This design was run with a modified .lib file in place of the original IHP SG13G2 PDK's. Gate delays, capacitances and power were changed (see the excerpt below), so these are not the results of the original IHP SG13G2. The PDK's .lef, .gds and wire RC files are unchanged.

**src/rtl/sys_bus_ctrl_pkg.sv**
```systemverilog
// Shared types and register-map constants for the system bus controller.
// Imported by the top level and the RX FIFO.
package sys_bus_ctrl_pkg;

  typedef enum logic [2:0] {
    ST_IDLE      = 3'd0,
    ST_MMIO_RESP = 3'd1,
    ST_MEM_WAIT  = 3'd2,
    ST_MEM_RESP  = 3'd3,
    ST_IRQ_RESP  = 3'd4
  } bus_state_e;

  // Register offsets inside one channel's 4-word MMIO slot
  localparam logic [1:0] REG_DATA   = 2'd0;
  localparam logic [1:0] REG_STATUS = 2'd1;
  localparam logic [1:0] REG_CTRL   = 2'd2;
  localparam logic [1:0] REG_RSVD   = 2'd3;

  // Status bit positions
  localparam int STAT_RX_NE    = 0;
  localparam int STAT_TX_READY = 1;
  localparam int STAT_RX_OVF   = 2;
  localparam int STAT_TX_DROP  = 3;
  localparam int STAT_CNT_LSB  = 4;

  function automatic logic [15:0] pack_status(input logic [3:0] count,
                                              input logic       tx_drop,
                                              input logic       rx_ovf,
                                              input logic       tx_ready,
                                              input logic       not_empty);
    logic [15:0] s;
    s = 16'h0000;
    s[STAT_CNT_LSB +: 4] = count;
    s[STAT_TX_DROP]      = tx_drop;
    s[STAT_RX_OVF]       = rx_ovf;
    s[STAT_TX_READY]     = tx_ready;
    s[STAT_RX_NE]        = not_empty;
    return s;
  endfunction

endpackage

```
**src/rtl/sys_bus_ctrl_rx_fifo.sv**
```systemverilog
// Per-channel receive FIFO; a read of an empty FIFO yields zero, and a push
// into a full FIFO is accepted only when a pop frees a slot in the same cycle.
module rx_fifo
  import sys_bus_ctrl_pkg::*;
#(
  parameter int WIDTH = 8,
  parameter int DEPTH = 4
) (
  input  logic                       I_clk,
  input  logic                       I_reset,
  input  logic                       push,
  input  logic                       pop,
  input  logic [WIDTH-1:0]           din,
  output logic [WIDTH-1:0]           dout,
  output logic                       empty,
  output logic                       full,
  output logic [$clog2(DEPTH):0]     count
);

  localparam int AW = $clog2(DEPTH);
  localparam int CW = AW + 1;

  logic [WIDTH-1:0] mem [DEPTH];
  logic [AW-1:0]    wr_ptr;
  logic [AW-1:0]    rd_ptr;
  logic [CW-1:0]    cnt;
  logic             do_push;
  logic             do_pop;

  assign empty   = (cnt == '0);
  assign full    = (cnt == CW'(DEPTH));
  assign do_pop  = pop && !empty;
  assign do_push = push && (!full || do_pop);
  assign dout    = empty ? '0 : mem[rd_ptr];
  assign count   = cnt;

  always_ff @(posedge I_clk or posedge I_reset) begin
    if (I_reset) begin
      wr_ptr <= '0;
      rd_ptr <= '0;
      cnt    <= '0;
    end else begin
      if (do_push) wr_ptr <= wr_ptr + 1'b1;
      if (do_pop)  rd_ptr <= rd_ptr + 1'b1;
      case ({do_push, do_pop})
        2'b10:   cnt <= cnt + 1'b1;
        2'b01:   cnt <= cnt - 1'b1;
        default: cnt <= cnt;
      endcase
    end
  end

  // Storage carries no reset; the pointers alone define what is valid.
  always_ff @(posedge I_clk) begin
    if (do_push) mem[wr_ptr] <= din;
  end

endmodule

```
**src/rtl/sys_bus_ctrl.sv**
```systemverilog
// System bus controller: address decode to bootrom/RAM/UART MMIO, memory
// latency sequencing, per-channel RX buffering and a fixed-priority IRQ unit.
module sys_bus_ctrl
  import sys_bus_ctrl_pkg::*;
#(
  parameter int          NUM_UART    = 2,
  parameter int          RX_DEPTH    = 4,
  parameter logic [15:0] BOOT_LIMIT  = 16'h0064,
  parameter logic [15:0] MMIO_BASE   = 16'h0400,
  parameter int          MEM_LATENCY = 2
) (
  input  logic                  I_clk,
  input  logic                  I_reset,
  input  logic                  MEM_exec,
  input  logic                  MEM_write,
  input  logic [1:0]            MEM_size,
  input  logic [15:0]           MEM_addr,
  input  logic [15:0]           MEM_data_out,
  output logic [15:0]           MEM_data_in,
  output logic                  MEM_ready,
  output logic                  MEM_data_ready,
  output logic                  O_irq_active,
  input  logic                  I_irq_ack,
  output logic                  RAM_enable,
  output logic                  RAM_write,
  output logic                  BOOT_enable,
  output logic [15:0]           RAM_data_in,
  input  logic [15:0]           RAM_data_out,
  input  logic [15:0]           BOOT_data_out,
  input  logic [NUM_UART-1:0]   UART_rx_data_ready,
  input  logic [8*NUM_UART-1:0] UART_rx_data,
  input  logic [NUM_UART-1:0]   UART_tx_ready,
  output logic [NUM_UART-1:0]   UART_tx_exec,
  output logic [8*NUM_UART-1:0] UART_tx_data
);

  localparam int          CNT_W    = $clog2(RX_DEPTH) + 1;
  localparam logic [16:0] MMIO_LO  = {1'b0, MMIO_BASE};
  localparam logic [16:0] MMIO_HI  = MMIO_LO + 17'(4 * NUM_UART);
  localparam logic [7:0]  LAT_LAST = 8'(MEM_LATENCY - 1);

  // Lowest-index pending channel wins; ids are 1-based so 0 means spurious.
  function automatic logic [15:0] irq_id(input logic [NUM_UART-1:0] pend);
    logic [15:0] id;
    id = 16'h0000;
    for (int c = NUM_UART - 1; c >= 0; c--) begin
      if (pend[c]) id = 16'(c + 1);
    end
    return id;
  endfunction

  bus_state_e            state_q, state_nxt;
  logic                  mem_ready_q, mem_ready_nxt;
  logic                  data_ready_q, data_ready_nxt;
  logic [15:0]           data_in_q, data_in_nxt;
  logic                  ram_en_q, ram_en_nxt;
  logic                  ram_wr_q, ram_wr_nxt;
  logic [15:0]           ram_din_q, ram_din_nxt;
  logic                  boot_en_q, boot_en_nxt;
  logic                  booting_q, booting_nxt;
  logic                  rd_q, rd_nxt;
  logic                  boot_sel_q, boot_sel_nxt;
  logic [7:0]            lat_cnt_q, lat_cnt_nxt;
  logic [NUM_UART-1:0]   tx_exec_q, tx_exec_nxt;
  logic [8*NUM_UART-1:0] tx_data_q, tx_data_nxt;
  logic [NUM_UART-1:0]   rx_ie_q, rx_ie_nxt;
  logic [NUM_UART-1:0]   rx_ovf_q, rx_ovf_nxt;
  logic [NUM_UART-1:0]   tx_drop_q, tx_drop_nxt;
  logic                  irq_q;

  logic [7:0]            fifo_dout  [NUM_UART];
  logic [CNT_W-1:0]      fifo_count [NUM_UART];
  logic [NUM_UART-1:0]   fifo_empty;
  logic [NUM_UART-1:0]   fifo_full;
  logic [NUM_UART-1:0]   fifo_pop;
  logic [NUM_UART-1:0]   pending;
  logic                  mmio_hit;
  logic [15:0]           mmio_off;
  logic                  unused_size;

  assign unused_size = &{1'b0, MEM_size};

  for (genvar c = 0; c < NUM_UART; c++) begin : g_rx
    rx_fifo #(.WIDTH(8), .DEPTH(RX_DEPTH)) u_rx_fifo (
      .I_clk   (I_clk),
      .I_reset (I_reset),
      .push    (UART_rx_data_ready[c]),
      .pop     (fifo_pop[c]),
      .din     (UART_rx_data[8*c +: 8]),
      .dout    (fifo_dout[c]),
      .empty   (fifo_empty[c]),
      .full    (fifo_full[c]),
      .count   (fifo_count[c])
    );
  end

  assign mmio_hit = ({1'b0, MEM_addr} >= MMIO_LO) && ({1'b0, MEM_addr} < MMIO_HI);
  assign mmio_off = MEM_addr - MMIO_BASE;
  assign pending  = rx_ie_q & ~fifo_empty;

  assign MEM_data_in    = data_in_q;
  assign MEM_ready      = mem_ready_q;
  assign MEM_data_ready = data_ready_q;
  assign RAM_enable     = ram_en_q;
  assign RAM_write      = ram_wr_q;
  assign RAM_data_in    = ram_din_q;
  assign BOOT_enable    = boot_en_q;
  assign UART_tx_exec   = tx_exec_q;
  assign UART_tx_data   = tx_data_q;
  // The core must not see the line while its acknowledge is being answered.
  assign O_irq_active   = irq_q && (state_q != ST_IRQ_RESP);

  always_comb begin
    state_nxt      = state_q;
    mem_ready_nxt  = mem_ready_q;
    data_ready_nxt = 1'b0;
    data_in_nxt    = data_in_q;
    ram_en_nxt     = ram_en_q;
    ram_wr_nxt     = ram_wr_q;
    ram_din_nxt    = ram_din_q;
    boot_en_nxt    = boot_en_q;
    booting_nxt    = booting_q;
    rd_nxt         = rd_q;
    boot_sel_nxt   = boot_sel_q;
    lat_cnt_nxt    = lat_cnt_q;
    tx_exec_nxt    = '0;
    tx_data_nxt    = tx_data_q;
    rx_ie_nxt      = rx_ie_q;
    rx_ovf_nxt     = rx_ovf_q;
    tx_drop_nxt    = tx_drop_q;
    fifo_pop       = '0;

    case (state_q)
      ST_IDLE: begin
        if (I_irq_ack) begin
          mem_ready_nxt = 1'b0;
          state_nxt     = ST_IRQ_RESP;
        end else if (MEM_exec && mem_ready_q) begin
          mem_ready_nxt = 1'b0;
          if (mmio_hit) begin
            state_nxt = ST_MMIO_RESP;
            for (int c = 0; c < NUM_UART; c++) begin
              if (mmio_off[15:2] == 14'(c)) begin
                case (mmio_off[1:0])
                  REG_DATA: begin
                    if (MEM_write) begin
                      if (UART_tx_ready[c]) begin
                        tx_exec_nxt[c]        = 1'b1;
                        tx_data_nxt[8*c +: 8] = MEM_data_out[7:0];
                      end else begin
                        tx_drop_nxt[c] = 1'b1;
                      end
                    end else begin
                      fifo_pop[c] = 1'b1;
                      data_in_nxt = {8'h00, fifo_dout[c]};
                    end
                  end
                  REG_STATUS: begin
                    if (MEM_write) begin
                      rx_ovf_nxt[c]  = 1'b0;
                      tx_drop_nxt[c] = 1'b0;
                    end else begin
                      data_in_nxt = pack_status(4'(fifo_count[c]), tx_drop_q[c], rx_ovf_q[c],
                                                UART_tx_ready[c], !fifo_empty[c]);
                    end
                  end
                  REG_CTRL: begin
                    if (MEM_write) rx_ie_nxt[c] = MEM_data_out[0];
                    else           data_in_nxt  = {15'h0000, rx_ie_q[c]};
                  end
                  default: begin
                    if (!MEM_write) data_in_nxt = 16'h0000;
                  end
                endcase
              end
            end
          end else begin
            rd_nxt       = !MEM_write;
            lat_cnt_nxt  = 8'd0;
            state_nxt    = ST_MEM_WAIT;
            boot_sel_nxt = booting_q && !MEM_write && (MEM_addr < BOOT_LIMIT);
            if (booting_q && !MEM_write && (MEM_addr < BOOT_LIMIT)) begin
              boot_en_nxt = 1'b1;
            end else begin
              ram_en_nxt  = 1'b1;
              ram_wr_nxt  = MEM_write;
              ram_din_nxt = MEM_data_out;
            end
            // The first read above the boot region ends the boot phase for good.
            if (!MEM_write && (MEM_addr >= BOOT_LIMIT)) booting_nxt = 1'b0;
          end
        end
      end
      ST_MMIO_RESP: begin
        data_ready_nxt = 1'b1;
        mem_ready_nxt  = 1'b1;
        state_nxt      = ST_IDLE;
      end
      ST_MEM_WAIT: begin
        ram_en_nxt  = 1'b0;
        ram_wr_nxt  = 1'b0;
        boot_en_nxt = 1'b0;
        if (lat_cnt_q == LAT_LAST) state_nxt   = ST_MEM_RESP;
        else                       lat_cnt_nxt = lat_cnt_q + 8'd1;
      end
      ST_MEM_RESP: begin
        if (rd_q) data_in_nxt = boot_sel_q ? BOOT_data_out : RAM_data_out;
        data_ready_nxt = 1'b1;
        mem_ready_nxt  = 1'b1;
        state_nxt      = ST_IDLE;
      end
      ST_IRQ_RESP: begin
        data_in_nxt    = irq_id(pending);
        data_ready_nxt = 1'b1;
        mem_ready_nxt  = 1'b1;
        state_nxt      = ST_IDLE;
      end
      default: begin
        mem_ready_nxt = 1'b1;
        state_nxt     = ST_IDLE;
      end
    endcase

    // Overflow is evaluated last so it wins over a same-cycle status clear.
    for (int c = 0; c < NUM_UART; c++) begin
      if (UART_rx_data_ready[c] && fifo_full[c] && !fifo_pop[c]) rx_ovf_nxt[c] = 1'b1;
    end
  end

  always_ff @(posedge I_clk or posedge I_reset) begin
    if (I_reset) begin
      state_q      <= ST_IDLE;
      mem_ready_q  <= 1'b1;
      data_ready_q <= 1'b0;
      data_in_q    <= 16'h0000;
      ram_en_q     <= 1'b0;
      ram_wr_q     <= 1'b0;
      ram_din_q    <= 16'h0000;
      boot_en_q    <= 1'b0;
      booting_q    <= 1'b1;
      rd_q         <= 1'b0;
      boot_sel_q   <= 1'b0;
      lat_cnt_q    <= 8'd0;
      tx_exec_q    <= '0;
      tx_data_q    <= '0;
      rx_ie_q      <= '0;
      rx_ovf_q     <= '0;
      tx_drop_q    <= '0;
      irq_q        <= 1'b0;
    end else begin
      state_q      <= state_nxt;
      mem_ready_q  <= mem_ready_nxt;
      data_ready_q <= data_ready_nxt;
      data_in_q    <= data_in_nxt;
      ram_en_q     <= ram_en_nxt;
      ram_wr_q     <= ram_wr_nxt;
      ram_din_q    <= ram_din_nxt;
      boot_en_q    <= boot_en_nxt;
      booting_q    <= booting_nxt;
      rd_q         <= rd_nxt;
      boot_sel_q   <= boot_sel_nxt;
      lat_cnt_q    <= lat_cnt_nxt;
      tx_exec_q    <= tx_exec_nxt;
      tx_data_q    <= tx_data_nxt;
      rx_ie_q      <= rx_ie_nxt;
      rx_ovf_q     <= rx_ovf_nxt;
      tx_drop_q    <= tx_drop_nxt;
      irq_q        <= |pending;
    end
  end

endmodule
```
**config.mk**
```make
export PLATFORM = ihp-sg13g2
export DESIGN_NAME = sys_bus_ctrl
export DESIGN_NICKNAME = d
export VERILOG_FILES = /design/src/rtl/sys_bus_ctrl_pkg.sv /design/src/rtl/sys_bus_ctrl_rx_fifo.sv /design/src/rtl/sys_bus_ctrl.sv
export SDC_FILE = /design/constraint.sdc
export NUM_CORES = 1
export LEC_CHECK = 0
export ABC_AREA = 0
export BUFFER_PORTS_ARGS = -buffer_cell sg13g2_buf_4
export CORE_ASPECT_RATIO = 1.5
export CORE_MARGIN = 35
export CORE_UTILIZATION = 40
export CTS_BUF_LIST = sg13g2_buf_16
export DETAILED_ROUTE_END_ITERATION = 12
export LIB_FILES = /design/modified/sg13g2_stdcell_typ_1p20V_25C.lib
export PLACE_DENSITY = 0.69
export SLEW_MARGIN = 20
export SYNTH_ARGS = -nofsm -noshare
export SYNTH_HDL_FRONTEND = slang
export SYNTH_SLANG_ARGS = --single-unit
export TNS_END_PERCENT = 30
```
**constraint.sdc**
```tcl
create_clock -name I_clk -period 2.81 [get_ports I_clk]
set_input_delay 0.1405 -clock I_clk [delete_from_list [all_inputs] [get_ports I_clk]]
set_output_delay 0.1405 -clock I_clk [all_outputs]
set_load 0.05 [all_outputs]
```
**ihp-sg13g2_excerpts/config.mk**
```make
# From ihp-sg13g2/config.mk (excerpt)
# The design's config.mk overrides what is set with ?=.
export DONT_USE_CELLS += \
sg13g2_lgcp_1 \
sg13g2_sighold \
sg13g2_slgcp_1 \
sg13g2_dfrbp_2
export CORE_MARGIN ?= 17.5
export PLACE_DENSITY ?= 0.65
export MIN_ROUTING_LAYER    ?= Metal2
export MAX_ROUTING_LAYER    ?= Metal5
```
**ihp-sg13g2_excerpts/tech.lef**
```lef
# From ihp-sg13g2/lef/sg13g2_tech.lef (excerpt)
LAYER Metal1
  TYPE ROUTING ;
  DIRECTION HORIZONTAL ;
  PITCH 0.42 ;
  WIDTH 0.16 ;
END Metal1
LAYER Metal2
  TYPE ROUTING ;
  DIRECTION VERTICAL ;
  PITCH 0.48 ;
  WIDTH 0.20 ;
END Metal2
LAYER Metal3
  TYPE ROUTING ;
  DIRECTION HORIZONTAL ;
  PITCH 0.42 ;
  WIDTH 0.20 ;
END Metal3
LAYER Metal4
  TYPE ROUTING ;
  DIRECTION VERTICAL ;
  PITCH 0.48 ;
  WIDTH 0.20 ;
END Metal4
LAYER Metal5
  TYPE ROUTING ;
  DIRECTION HORIZONTAL ;
  PITCH 0.42 ;
  WIDTH 0.20 ;
END Metal5
# From ihp-sg13g2/lef/sg13g2_stdcell.lef (excerpt)
SITE CoreSite
  CLASS CORE ;
  SIZE 0.48 BY 3.78 ;
END CoreSite
```
**ihp-sg13g2_excerpts/setRC.tcl**
```tcl
# From ihp-sg13g2/setRC.tcl (excerpt)
# Resistance in kohm and capacitance in pF, per um of wire. Final timing uses extracted values instead.
set_layer_rc -layer Metal2 -resistance 2.53519E-03 -capacitance 1.69121E-04
set_layer_rc -layer Metal3 -resistance 1.54329E-03 -capacitance 1.82832E-04
set_layer_rc -layer Metal4 -resistance 6.31424E-04 -capacitance 1.66454E-04
set_layer_rc -layer Metal5 -resistance 6.84051E-04 -capacitance 8.57431E-05
set_wire_rc -signal -resistance 2.07259E-03 -capacitance 1.73072E-04
set_wire_rc -clock -resistance 2.48603E-03 -capacitance 1.44812E-04
```
**ihp-sg13g2_excerpts/modified/cells.lib**
```liberty
/* Modified .lib (not the original IHP SG13G2 values) */
/* An excerpt, not the whole library; the values are the modified ones that the flow read. It holds,
   for a selection of cell families, the type with the most total area after synthesis. It also
   covers part of the worst setup path after layout. Delay tables are given for some arcs of that
   path, cut to the rows and columns near its slews and loads. Where several tables fit an arc's
   edges, the slowest sets its delay; tables that set no delay on this path are left out. Further
   tables are examples, with their first few index points only. Everything else is left out. */
/* /design/modified/sg13g2_stdcell_typ_1p20V_25C.lib (modified) */
library (sg13g2_stdcell_typ_1p20V_25C) {
  delay_model : table_lookup;
  capacitive_load_unit (1,pf);
  leakage_power_unit : "1pW";
  time_unit : "1ns";
  voltage_unit : "1V";
  nom_voltage : 1.2;
  power_lut_template (POWER_7x7ds1) {
    variable_1 : input_transition_time;
    variable_2 : total_output_net_capacitance;
  }
  lu_table_template (TIMING_DELAY_7x7ds1) {
    variable_1 : input_net_transition;
    variable_2 : total_output_net_capacitance;
  }
  power_lut_template (passive_POWER_7x1ds1) {
    variable_1 : input_transition_time;
  }
  cell (sg13g2_a21oi_1) {
    area : 9.072;
    cell_leakage_power : 121.346;
    pin (Y) {
      direction : "output";
      function : "!((A1*A2)+B1)";
      max_capacitance : 0.3;
      timing () {
        related_pin : "A1";
        timing_sense : negative_unate;
        timing_type : combinational;
        cell_rise (TIMING_DELAY_7x7ds1) {
          index_1 ("0.0186, 0.0966, 0.174");
          index_2 ("0.001, 0.0234");
          values ( \
            "0.03659, 0.139388", \
            "0.0566653, 0.164706", \
            "0.0676545, 0.185993" \
          );
        }
      }
    }
    pin (A1) {
      direction : "input";
      capacitance : 0.0030742;
      rise_capacitance : 0.00304564;
      fall_capacitance : 0.00310276;
    }
    pin (A2) {
      direction : "input";
      capacitance : 0.00311048;
      rise_capacitance : 0.00315774;
      fall_capacitance : 0.00306322;
    }
    pin (B1) {
      direction : "input";
      capacitance : 0.00293586;
      rise_capacitance : 0.00300778;
      fall_capacitance : 0.00286395;
    }
  }
  cell (sg13g2_and2_1) {
    area : 9.072;
    cell_leakage_power : 83.9421;
    pin (X) {
      direction : "output";
      function : "(A*B)";
      max_capacitance : 0.3;
      timing () {
        related_pin : "A";
        timing_sense : positive_unate;
        timing_type : combinational;
        cell_rise (TIMING_DELAY_7x7ds1) {
          index_1 ("0.0186, 0.0966");
          index_2 ("0.001, 0.0234");
          values ( \
            "0.0603307, 0.122925", \
            "0.0896234, 0.153103" \
          );
        }
      }
    }
    pin (A) {
      direction : "input";
      capacitance : 0.00300022;
      rise_capacitance : 0.00300236;
      fall_capacitance : 0.00299807;
    }
    pin (B) {
      direction : "input";
      capacitance : 0.00299262;
      rise_capacitance : 0.00305561;
      fall_capacitance : 0.00292963;
    }
  }
  cell (sg13g2_buf_1) {
    area : 7.2576;
    cell_leakage_power : 82.7377;
    pin (X) {
      direction : "output";
      function : "A";
      max_capacitance : 0.3;
      timing () {
        related_pin : "A";
        timing_sense : positive_unate;
        timing_type : combinational;
        cell_fall (TIMING_DELAY_7x7ds1) {
          index_1 ("0.0966, 0.174");
          index_2 ("0.0234, 0.039, 0.0648, 0.108");
          values ( \
            "0.144979, 0.180627, 0.239216, 0.337125", \
            "0.166733, 0.202492, 0.261237, 0.359107" \
          );
        }
      }
    }
    pin (A) {
      direction : "input";
      capacitance : 0.00212759;
      rise_capacitance : 0.00215517;
      fall_capacitance : 0.00210001;
    }
  }
  cell (sg13g2_dfrbpq_1) {
    area : 48.9888;
    cell_leakage_power : 393.097;
    pin (Q) {
      direction : "output";
      function : "IQ";
      max_capacitance : 0.3;
      timing () {
        related_pin : "CLK";
        timing_sense : non_unate;
        timing_type : rising_edge;
        cell_fall (TIMING_DELAY_7x7ds1) {
          index_1 ("0.0186, 0.0966");
          index_2 ("0.0234, 0.039");
          values ( \
            "0.250942, 0.292477", \
            "0.296224, 0.337924" \
          );
        }
      }
    }
    pin (CLK) {
      direction : "input";
      capacitance : 0.00299125;
      rise_capacitance : 0.0032069;
      fall_capacitance : 0.00273967;
      internal_power () {
        rise_power (passive_POWER_7x1ds1) {
          index_1 ("0.0186, 0.0966");
          values ( \
            "0.0148027, 0.0142851" \
          );
        }
      }
    }
    pin (D) {
      direction : "input";
      capacitance : 0.00153319;
      rise_capacitance : 0.00152229;
      fall_capacitance : 0.0015441;
    }
    pin (RESET_B) {
      direction : "input";
      capacitance : 0.00549359;
      rise_capacitance : 0.00550432;
      fall_capacitance : 0.00548465;
    }
    ff (IQ,IQN) {
      clear : "RESET_B'";
      clocked_on : "CLK";
      next_state : "D";
    }
  }
  cell (sg13g2_inv_1) {
    area : 5.4432;
    cell_leakage_power : 32.7617;
    pin (Y) {
      direction : "output";
      function : "!(A)";
      max_capacitance : 0.3;
      timing () {
        related_pin : "A";
        timing_sense : negative_unate;
        timing_type : combinational;
        cell_rise (TIMING_DELAY_7x7ds1) {
          index_1 ("0.0186, 0.0966");
          index_2 ("0.001, 0.0234");
          values ( \
            "0.0191252, 0.0789541", \
            "0.0370451, 0.118462" \
          );
        }
      }
    }
    pin (A) {
      direction : "input";
      capacitance : 0.00364166;
      rise_capacitance : 0.00370738;
      fall_capacitance : 0.00357595;
    }
  }
  cell (sg13g2_mux2_1) {
    area : 18.144;
    cell_leakage_power : 130.56;
    pin (X) {
      direction : "output";
      function : "(!S*A0)+(S*A1)";
      max_capacitance : 0.3;
      timing () {
        related_pin : "S";
        timing_sense : negative_unate;
        timing_type : combinational;
        when : "(A0 * !A1)";
        cell_rise (TIMING_DELAY_7x7ds1) {
          index_1 ("0.0966, 0.174, 0.3294");
          index_2 ("0.001, 0.0234, 0.039");
          values ( \
            "0.111647, 0.163657, 0.19643", \
            "0.12718, 0.17917, 0.211883", \
            "0.149226, 0.201264, 0.234024" \
          );
        }
      }
      internal_power () {
        related_pin : "S";
        rise_power (POWER_7x7ds1) {
          index_1 ("0.0186, 0.0966, 0.174");
          index_2 ("0.001, 0.0234");
          values ( \
            "0.0129798, 0.013524", \
            "0.0128492, 0.0133658", \
            "0.0128045, 0.01322" \
          );
        }
      }
    }
    pin (A0) {
      direction : "input";
      capacitance : 0.00233566;
      rise_capacitance : 0.00237133;
      fall_capacitance : 0.00229999;
    }
    pin (A1) {
      direction : "input";
      capacitance : 0.00242307;
      rise_capacitance : 0.0024586;
      fall_capacitance : 0.00238755;
    }
    pin (S) {
      direction : "input";
      capacitance : 0.00424226;
      rise_capacitance : 0.00428114;
      fall_capacitance : 0.00420339;
    }
  }
  cell (sg13g2_nand2_1) {
    area : 7.2576;
    cell_leakage_power : 70.6837;
    pin (Y) {
      direction : "output";
      function : "!(A*B)";
      max_capacitance : 0.3;
    }
    pin (A) {
      direction : "input";
      capacitance : 0.00308795;
      rise_capacitance : 0.00313257;
      fall_capacitance : 0.00304332;
    }
    pin (B) {
      direction : "input";
      capacitance : 0.00318659;
      rise_capacitance : 0.00331275;
      fall_capacitance : 0.00306041;
    }
  }
  cell (sg13g2_nand3_1) {
    area : 9.072;
    pin (Y) {
      direction : "output";
      function : "!(A*B*C)";
      max_capacitance : 0.3;
      timing () {
        related_pin : "C";
        timing_sense : negative_unate;
        timing_type : combinational;
        cell_rise (TIMING_DELAY_7x7ds1) {
          index_1 ("0.0966, 0.174, 0.3294");
          index_2 ("0.001, 0.0234, 0.039");
          values ( \
            "0.0821323, 0.185657, 0.24478", \
            "0.105442, 0.233013, 0.297928", \
            "0.136532, 0.308021, 0.388062" \
          );
        }
      }
    }
    pin (A) {
      direction : "input";
      capacitance : 0.00308135;
      rise_capacitance : 0.00311984;
      fall_capacitance : 0.00304287;
    }
    pin (B) {
      direction : "input";
      capacitance : 0.00322015;
      rise_capacitance : 0.00333295;
      fall_capacitance : 0.00310735;
    }
    pin (C) {
      direction : "input";
      capacitance : 0.00318771;
      rise_capacitance : 0.00331727;
      fall_capacitance : 0.00305816;
    }
  }
  cell (sg13g2_nor2_1) {
    area : 7.2576;
    cell_leakage_power : 60.5342;
    pin (Y) {
      direction : "output";
      function : "!(A+B)";
      max_capacitance : 0.3;
    }
    pin (A) {
      direction : "input";
      capacitance : 0.00288865;
      rise_capacitance : 0.00286157;
      fall_capacitance : 0.00291572;
    }
    pin (B) {
      direction : "input";
      capacitance : 0.00277311;
      rise_capacitance : 0.00284313;
      fall_capacitance : 0.00270307;
    }
  }
  cell (sg13g2_nor3_2) {
    area : 16.3296;
    pin (Y) {
      direction : "output";
      function : "!(A+B+C)";
      max_capacitance : 0.6;
      timing () {
        related_pin : "B";
        timing_sense : negative_unate;
        timing_type : combinational;
        cell_rise (TIMING_DELAY_7x7ds1) {
          index_1 ("0.0966, 0.174");
          index_2 ("0.001, 0.0468");
          values ( \
            "0.0812117, 0.271624", \
            "0.0944625, 0.295454" \
          );
        }
      }
    }
    pin (A) {
      direction : "input";
      capacitance : 0.00547171;
      rise_capacitance : 0.00540921;
      fall_capacitance : 0.0055342;
    }
    pin (B) {
      direction : "input";
      capacitance : 0.00546421;
      rise_capacitance : 0.00546264;
      fall_capacitance : 0.00546577;
    }
    pin (C) {
      direction : "input";
      capacitance : 0.00529326;
      rise_capacitance : 0.00545599;
      fall_capacitance : 0.00513051;
    }
  }
  cell (sg13g2_o21ai_1) {
    area : 9.072;
    cell_leakage_power : 93.7136;
    pin (Y) {
      direction : "output";
      function : "!((A1+A2)*B1)";
      max_capacitance : 0.3;
      timing () {
        related_pin : "A1";
        timing_sense : negative_unate;
        timing_type : combinational;
        cell_rise (TIMING_DELAY_7x7ds1) {
          index_1 ("0.0186, 0.0966, 0.174");
          index_2 ("0.001, 0.0234, 0.039");
          values ( \
            "0.0494627, 0.165484, 0.244928", \
            "0.0705577, 0.189464, 0.269117", \
            "0.0842742, 0.209986, 0.289931" \
          );
        }
      }
      internal_power () {
        related_pin : "B1";
        rise_power (POWER_7x7ds1) {
          index_1 ("0.0186, 0.0966");
          index_2 ("0.001, 0.0234");
          values ( \
            "0.00176066, 0.00229458", \
            "0.00160122, 0.0020492" \
          );
        }
      }
    }
    pin (A1) {
      direction : "input";
      capacitance : 0.00337155;
      rise_capacitance : 0.00346418;
      fall_capacitance : 0.00327892;
    }
    pin (A2) {
      direction : "input";
      capacitance : 0.0033406;
      rise_capacitance : 0.00352754;
      fall_capacitance : 0.00315366;
    }
    pin (B1) {
      direction : "input";
      capacitance : 0.00320963;
      rise_capacitance : 0.00329962;
      fall_capacitance : 0.00311964;
    }
  }
  cell (sg13g2_or3_1) {
    area : 12.7008;
    cell_leakage_power : 81.6884;
    pin (X) {
      direction : "output";
      function : "(A+B+C)";
      max_capacitance : 0.3;
    }
    pin (A) {
      direction : "input";
      capacitance : 0.00306119;
      rise_capacitance : 0.00307368;
      fall_capacitance : 0.00304872;
    }
    pin (B) {
      direction : "input";
      capacitance : 0.0029826;
      rise_capacitance : 0.00302597;
      fall_capacitance : 0.00293924;
    }
    pin (C) {
      direction : "input";
      capacitance : 0.00283563;
      rise_capacitance : 0.00294928;
      fall_capacitance : 0.002722;
    }
  }
  cell (sg13g2_or4_1) {
    area : 14.5152;
    pin (X) {
      direction : "output";
      function : "(A+B+C+D)";
      max_capacitance : 0.3;
      timing () {
        related_pin : "D";
        timing_sense : positive_unate;
        timing_type : combinational;
        cell_fall (TIMING_DELAY_7x7ds1) {
          index_1 ("0.3294, 0.6408");
          index_2 ("0.001, 0.0234");
          values ( \
            "0.272233, 0.378199", \
            "0.338531, 0.449547" \
          );
        }
      }
    }
    pin (A) {
      direction : "input";
      capacitance : 0.00305366;
      rise_capacitance : 0.0030692;
      fall_capacitance : 0.00303812;
    }
    pin (B) {
      direction : "input";
      capacitance : 0.00294664;
      rise_capacitance : 0.00298805;
      fall_capacitance : 0.00290523;
    }
    pin (C) {
      direction : "input";
      capacitance : 0.00290798;
      rise_capacitance : 0.00296814;
      fall_capacitance : 0.00284784;
    }
    pin (D) {
      direction : "input";
      capacitance : 0.0028111;
      rise_capacitance : 0.00293415;
      fall_capacitance : 0.00268805;
    }
  }
  cell (sg13g2_tiehi) {
    area : 7.2576;
    cell_leakage_power : 36.001;
    pin (L_HI) {
      direction : "output";
      function : "1";
    }
  }
  cell (sg13g2_xnor2_1) {
    area : 14.5152;
    cell_leakage_power : 208.401;
    pin (Y) {
      direction : "output";
      function : "!(A^B)";
      max_capacitance : 0.3;
      timing () {
        related_pin : "A";
        timing_sense : non_unate;
        timing_type : combinational;
        cell_rise (TIMING_DELAY_7x7ds1) {
          index_1 ("0.0186, 0.0966");
          index_2 ("0.001, 0.0234, 0.039");
          values ( \
            "0.042429, 0.145404, 0.215551", \
            "0.0639115, 0.170495, 0.240926" \
          );
        }
      }
    }
    pin (A) {
      direction : "input";
      capacitance : 0.00567801;
      rise_capacitance : 0.00571153;
      fall_capacitance : 0.00564449;
    }
    pin (B) {
      direction : "input";
      capacitance : 0.00513919;
      rise_capacitance : 0.00516071;
      fall_capacitance : 0.00511768;
    }
  }
}
```
# results with the modified .lib
Cells and area after synthesis, for the excerpt's cell types
{"cell_type": "dfrbpq_1", "n": 154, "total_area_um2": 7544.3}
{"cell_type": "mux2_1", "n": 114, "total_area_um2": 2068.4}
{"cell_type": "o21ai_1", "n": 44, "total_area_um2": 399.2}
{"cell_type": "a21oi_1", "n": 34, "total_area_um2": 308.4}
{"cell_type": "nand2_1", "n": 37, "total_area_um2": 268.5}
{"cell_type": "buf_1", "n": 34, "total_area_um2": 246.8}
{"cell_type": "nand3_1", "n": 19, "total_area_um2": 172.4}
{"cell_type": "nor2_1", "n": 20, "total_area_um2": 145.2}
{"cell_type": "inv_1", "n": 22, "total_area_um2": 119.8}
{"cell_type": "or3_1", "n": 7, "total_area_um2": 88.9}
{"cell_type": "xnor2_1", "n": 6, "total_area_um2": 87.1}
{"cell_type": "and2_1", "n": 7, "total_area_um2": 63.5}
{"cell_type": "or4_1", "n": 2, "total_area_um2": 29.0}
{"cell_type": "nor3_2", "n": 1, "total_area_um2": 16.3}
{"cell_type": "tiehi", "n": 1, "total_area_um2": 7.3}
{"cell_type": "types not in the excerpt (19)", "n": 129, "total_area_um2": 1855.7}
{"cell_type": "total", "n": 631, "total_area_um2": 13420.7}

Worst setup path after layout, arc by arc
Extracted parasitics: loads include the wires, and delays are computed at the effective capacitance, not at the whole load.
{"block": "layout_launch", "path_kind": "reg-to-reg", "launch_clk_at_ns": 0.2851}
{"cell_type": "dfrbpq_1", "pins": "CLK->Q", "edge_in_out": "rise->fall", "wire_delay_in_ns": 0.0000, "input_transition_ns": 0.0206, "load_cap_pF": 0.0345, "cell_delay_ns": 0.2811}
{"cell_type": "nor3_2", "pins": "B->Y", "edge_in_out": "fall->rise", "wire_delay_in_ns": 0.0009, "input_transition_ns": 0.1335, "load_cap_pF": 0.0195, "cell_delay_ns": 0.1663}
{"cell_type": "nand3_1", "pins": "B->Y", "edge_in_out": "rise->fall", "wire_delay_in_ns": 0.0002, "input_transition_ns": 0.1446, "load_cap_pF": 0.0325, "cell_delay_ns": 0.3958}
{"cell_type": "or4_1", "pins": "D->X", "edge_in_out": "fall->fall", "wire_delay_in_ns": 0.0003, "input_transition_ns": 0.3798, "load_cap_pF": 0.0226, "cell_delay_ns": 0.3856}
{"cell_type": "nand3_1", "pins": "C->Y", "edge_in_out": "fall->rise", "wire_delay_in_ns": 0.0003, "input_transition_ns": 0.1335, "load_cap_pF": 0.0265, "cell_delay_ns": 0.2203}
{"cell_type": "nand4_1", "pins": "D->Y", "edge_in_out": "rise->fall", "wire_delay_in_ns": 0.0004, "input_transition_ns": 0.1815, "load_cap_pF": 0.0045, "cell_delay_ns": 0.2085}
{"cell_type": "buf_1", "pins": "A->X", "edge_in_out": "fall->fall", "wire_delay_in_ns": 0.0000, "input_transition_ns": 0.1239, "load_cap_pF": 0.0545, "cell_delay_ns": 0.2227}
{"cell_type": "mux2_1", "pins": "S->X", "edge_in_out": "fall->rise", "wire_delay_in_ns": 0.0016, "input_transition_ns": 0.1768, "load_cap_pF": 0.0031, "cell_delay_ns": 0.1324}
{"block": "layout_path_end", "t_arrival_ns": 2.3018, "t_required_ns": 2.9504, "setup_slack_ns": 0.6486}

# results with the modified .lib
==> impl_metrics.py <==
metrics = {
    "run_status": {
        "outcome": "finished, violations left",
        "violations": "fanout limit",
    },
    "floorplanning": {
        "die_area_um2": 64600,
        "initial_core_util": 0.410,
        "coreArea_um2": 32700,
        "n_tap_cell": 0,
        "die_w_um": 220,
        "die_h_um": 294,
        "pin_count": 147,
        "rows": 58,
    },
    "cells_and_area": {
        "antennaDiodeCount": 0,
        "area_delta_synth_final_pct": 36.8,
        "num-nets-final": 991,
        "fin_util": 0.561,
        "layout-drive-gt1-share": 0.221,
    },
    "clock_network": {
        "cts_max_level": 5,
        "cts_resized": 0,
        "clock_latency_ns": 0.29,
        "cts.sinks": 154,
        "clk_root_buffer_cell": "buf_16",
        "cts_tree": "built",
        "cts_buffer_depth": 3,
        "postCtsSetupRepairBufs": 0,
        "cts_buffers": 49,
        "clkSlewWorstSetupHoldPaths_ns": 0.02,
    },
    "logic_synthesis": {
        "synth_cell_types": 34,
        "synth.most_common_cell": "dfrbpq_1",
        "synthesis.area_um2": 13400,
        "synth_commonest_cells": "dfrbpq_1 (154), mux2_1 (114), o21ai_1 (44)",
        "synth_cells": 631,
        "yosys.area.top_type": "dfrbpq_1",
        "ys_top_cells_by_area": "dfrbpq_1 (56%), mux2_1 (15%), mux4_1 (4.5%)",
        "yosys_warnings": 1,
        "ys_seq_elements": 154,
        "synthFlopType": "dfrbpq_1",
        "yosysSeqAreaShare": 0.562,
        "avgSynthCellArea_um2": 21.3,
        "yosysTopAreaCellShare": 0.562,
    },
    "sta": {
        "setup-violations-final": 0,
        "fmax_mhz": 463,
        "tns_ns": 0,
        "fin_crit_ns": 2.16,
        "worst_slew_pin_slew_ns": 0.405,
        "finClkSkew_ns": 0.0103,
        "final_max_slew_viol_count": 0,
        "slew_headroom": 0.839,
        "grt_setup_unrepaired": "false",
        "finalCritPeriodShare": 0.769,
        "drv_fanout": 1,
        "hold_violations": 0,
        "fin_ws_ns": 0.649,
    },
    "critical_path": {
        "start_kind": "register",
        "r2r_end": "g_rx[0].u_rx_fifo.mem[0][3]",
        "cp_common_cell": "nand3_1",
        "cp_max_fo": 8,
        "r2r_start": "state_q[1]",
        "reg2regPathDepth": 7,
        "critPathBufInv": 1,
        "cp-end-kind": "register",
        "crit_family": "simple AND/OR/NAND/NOR gates",
        "cp.arrival_ns": 2.30,
        "critPathKind": "reg2reg",
        "critPathMaxStageDelay_ns": 0.40,
        "required_ns": 2.95,
        "slowest_stage": "nand3_1",
        "rrSetupSlack_ns": 0.65,
        "crit_chain": "nor3_2 -> nand3_1 -> or4_1 -> nand3_1 -> nand4_1 -> buf_1 -> mux2_1",
    },
    "hold_path": {
        "hold_class": "in2reg",
        "min-delay-start": "I_irq_ack",
        "min_path_cells": 2,
        "hold_end": "state_q[2]",
    },
    "grt": {
        "grt_usage": 0.0594,
        "gr-total-overflow": 0,
        "grt_pass1_vias": 5680,
        "grt_max_degree": 17,
        "antenna_found_initial": 0,
        "grt_pass1_wl_um": 42800,
    },
    "placement": {
        "gp_congestion": 0.548,
        "post-place-ws_ns": 0.672,
        "hpwl_um": 23100,
        "io_buffers": 144,
    },
    "routing": {
        "wl_metal2_um": 16400,
        "vias": 5398,
        "first_iter_violations": 208,
        "wl_per_cell_um": 33.0,
        "drc_errors": 0,
        "routed_wl_um": 29900,
        "vias_per_cell": 5.97,
        "metal3_length_um": 13100,
        "drtAntennaViolNets": 0,
        "firstDrtPassIters": 4,
        "wl_metal4_um": 300,
    },
    "power_and_ir_drop": {
        "p_leak_nw": 695,
        "ir_worst_vdd_mv": 8.89,
        "powerDensity_nw_per_um2": 698,
    },
    "flow_run": {
        "cap_violations": 0,
    },
}
-- report_power, final --
group          switching (W)  internal [W]
Sequential          0.000301       0.00544
Clock               0.000886       0.00387
Combinational       0.000977       0.00135
Total                0.00216        0.0107
-- stage by stage --
| step | instance area [um2] | power, W | hold WS, ns | instances |
|---|---|---|---|---|
| final | 18400 | 0.0128 | 0.0279 | 904 |
| after global routing | 18400 | 0.0132 | 0.00508 | 904 |
| after CTS | 18200 | 0.0129 | 0.00865 | 892 |
| after detailed placement | 15900 | 0.00809 | 0.312 | 837 |
| after global placement | 15900 | 0.00805 | 0.297 | 837 |
| after floorplan | 13900 | 0.00732 | 0.230 | 694 |
-- layer usage --
layer	global-route usage	vias to the layer above	share of wire
Metal1	-	2869	-
Metal2	0.149	2474	0.55
Metal3	0.0941	55	0.44
Metal4	0	0	0.010
Metal5	0	-	0
-- timing repair --
item	CTS	global route
endpoints found under the setup margin	0	0
hold buffers	0	12
endpoints found under the hold margin	0	17
-- state kept, by name (all words and copies together) (netlist names), 2 cells and up --
signal                 count
rx_ie_q                    2
UART_tx_data              16
rx_ovf_q                   2
UART_tx_exec               2
lat_cnt_q                  8
state_q                    3
MEM_data_in               16
g_rx.u_rx_fifo.mem        64
tx_drop_q                  2
g_rx.u_rx_fifo.rd_ptr      4
g_rx.u_rx_fifo.wr_ptr      4
g_rx.u_rx_fifo.count       6
RAM_data_in               16
-- worst max-delay path by stage --
stage          startpoint                           to  cells after the start
2_1_floorplan     I_reset                  BOOT_enable                      1
3_3_place_gp   state_q[1]  g_rx[0].u_rx_fifo.mem[0][3]                      7
3_5_place_dp   state_q[1]  g_rx[0].u_rx_fifo.mem[0][2]                      7
4_1_cts        state_q[1]  g_rx[0].u_rx_fifo.mem[0][2]                      7
5_1_grt        state_q[1]  g_rx[0].u_rx_fifo.mem[0][5]                      7
6_report       state_q[1]  g_rx[0].u_rx_fifo.mem[0][3]                      7
-- layout make-up --
class                      instances  area, um2
tie                               64        464
fill                            1649      14400
sequential                       154       7540
clock buffer                      49       2220
clock inverter                     6       32.7
multi-input combinational        406       5350
inverter                          22        120
timing repair buffer             203       2630
-- logic make-up after synthesis --
group	synth area share
AND/OR/NAND/NOR	0.113
XOR/XNOR	0.0108
other	0.000541
buffers and inverters	0.0388
AO/OA/AOI/OAI	0.0751
flip-flops	0.562
multiplexers	0.200
-- layout by cell type (no fill, tap or decap), drive strengths merged, types with 19 or more instances in the layout --
| cell | n |
|---|---|
| a21oi | 34 |
| tiehi | 64 |
| buf | 240 |
| inv | 28 |
| dfrbpq | 154 |
| nand3 | 19 |
| mux2 | 114 |
| nor2 | 21 |
| nand2 | 37 |
| o21ai | 44 |
Note: power is estimated with default switching activity, not from simulation.
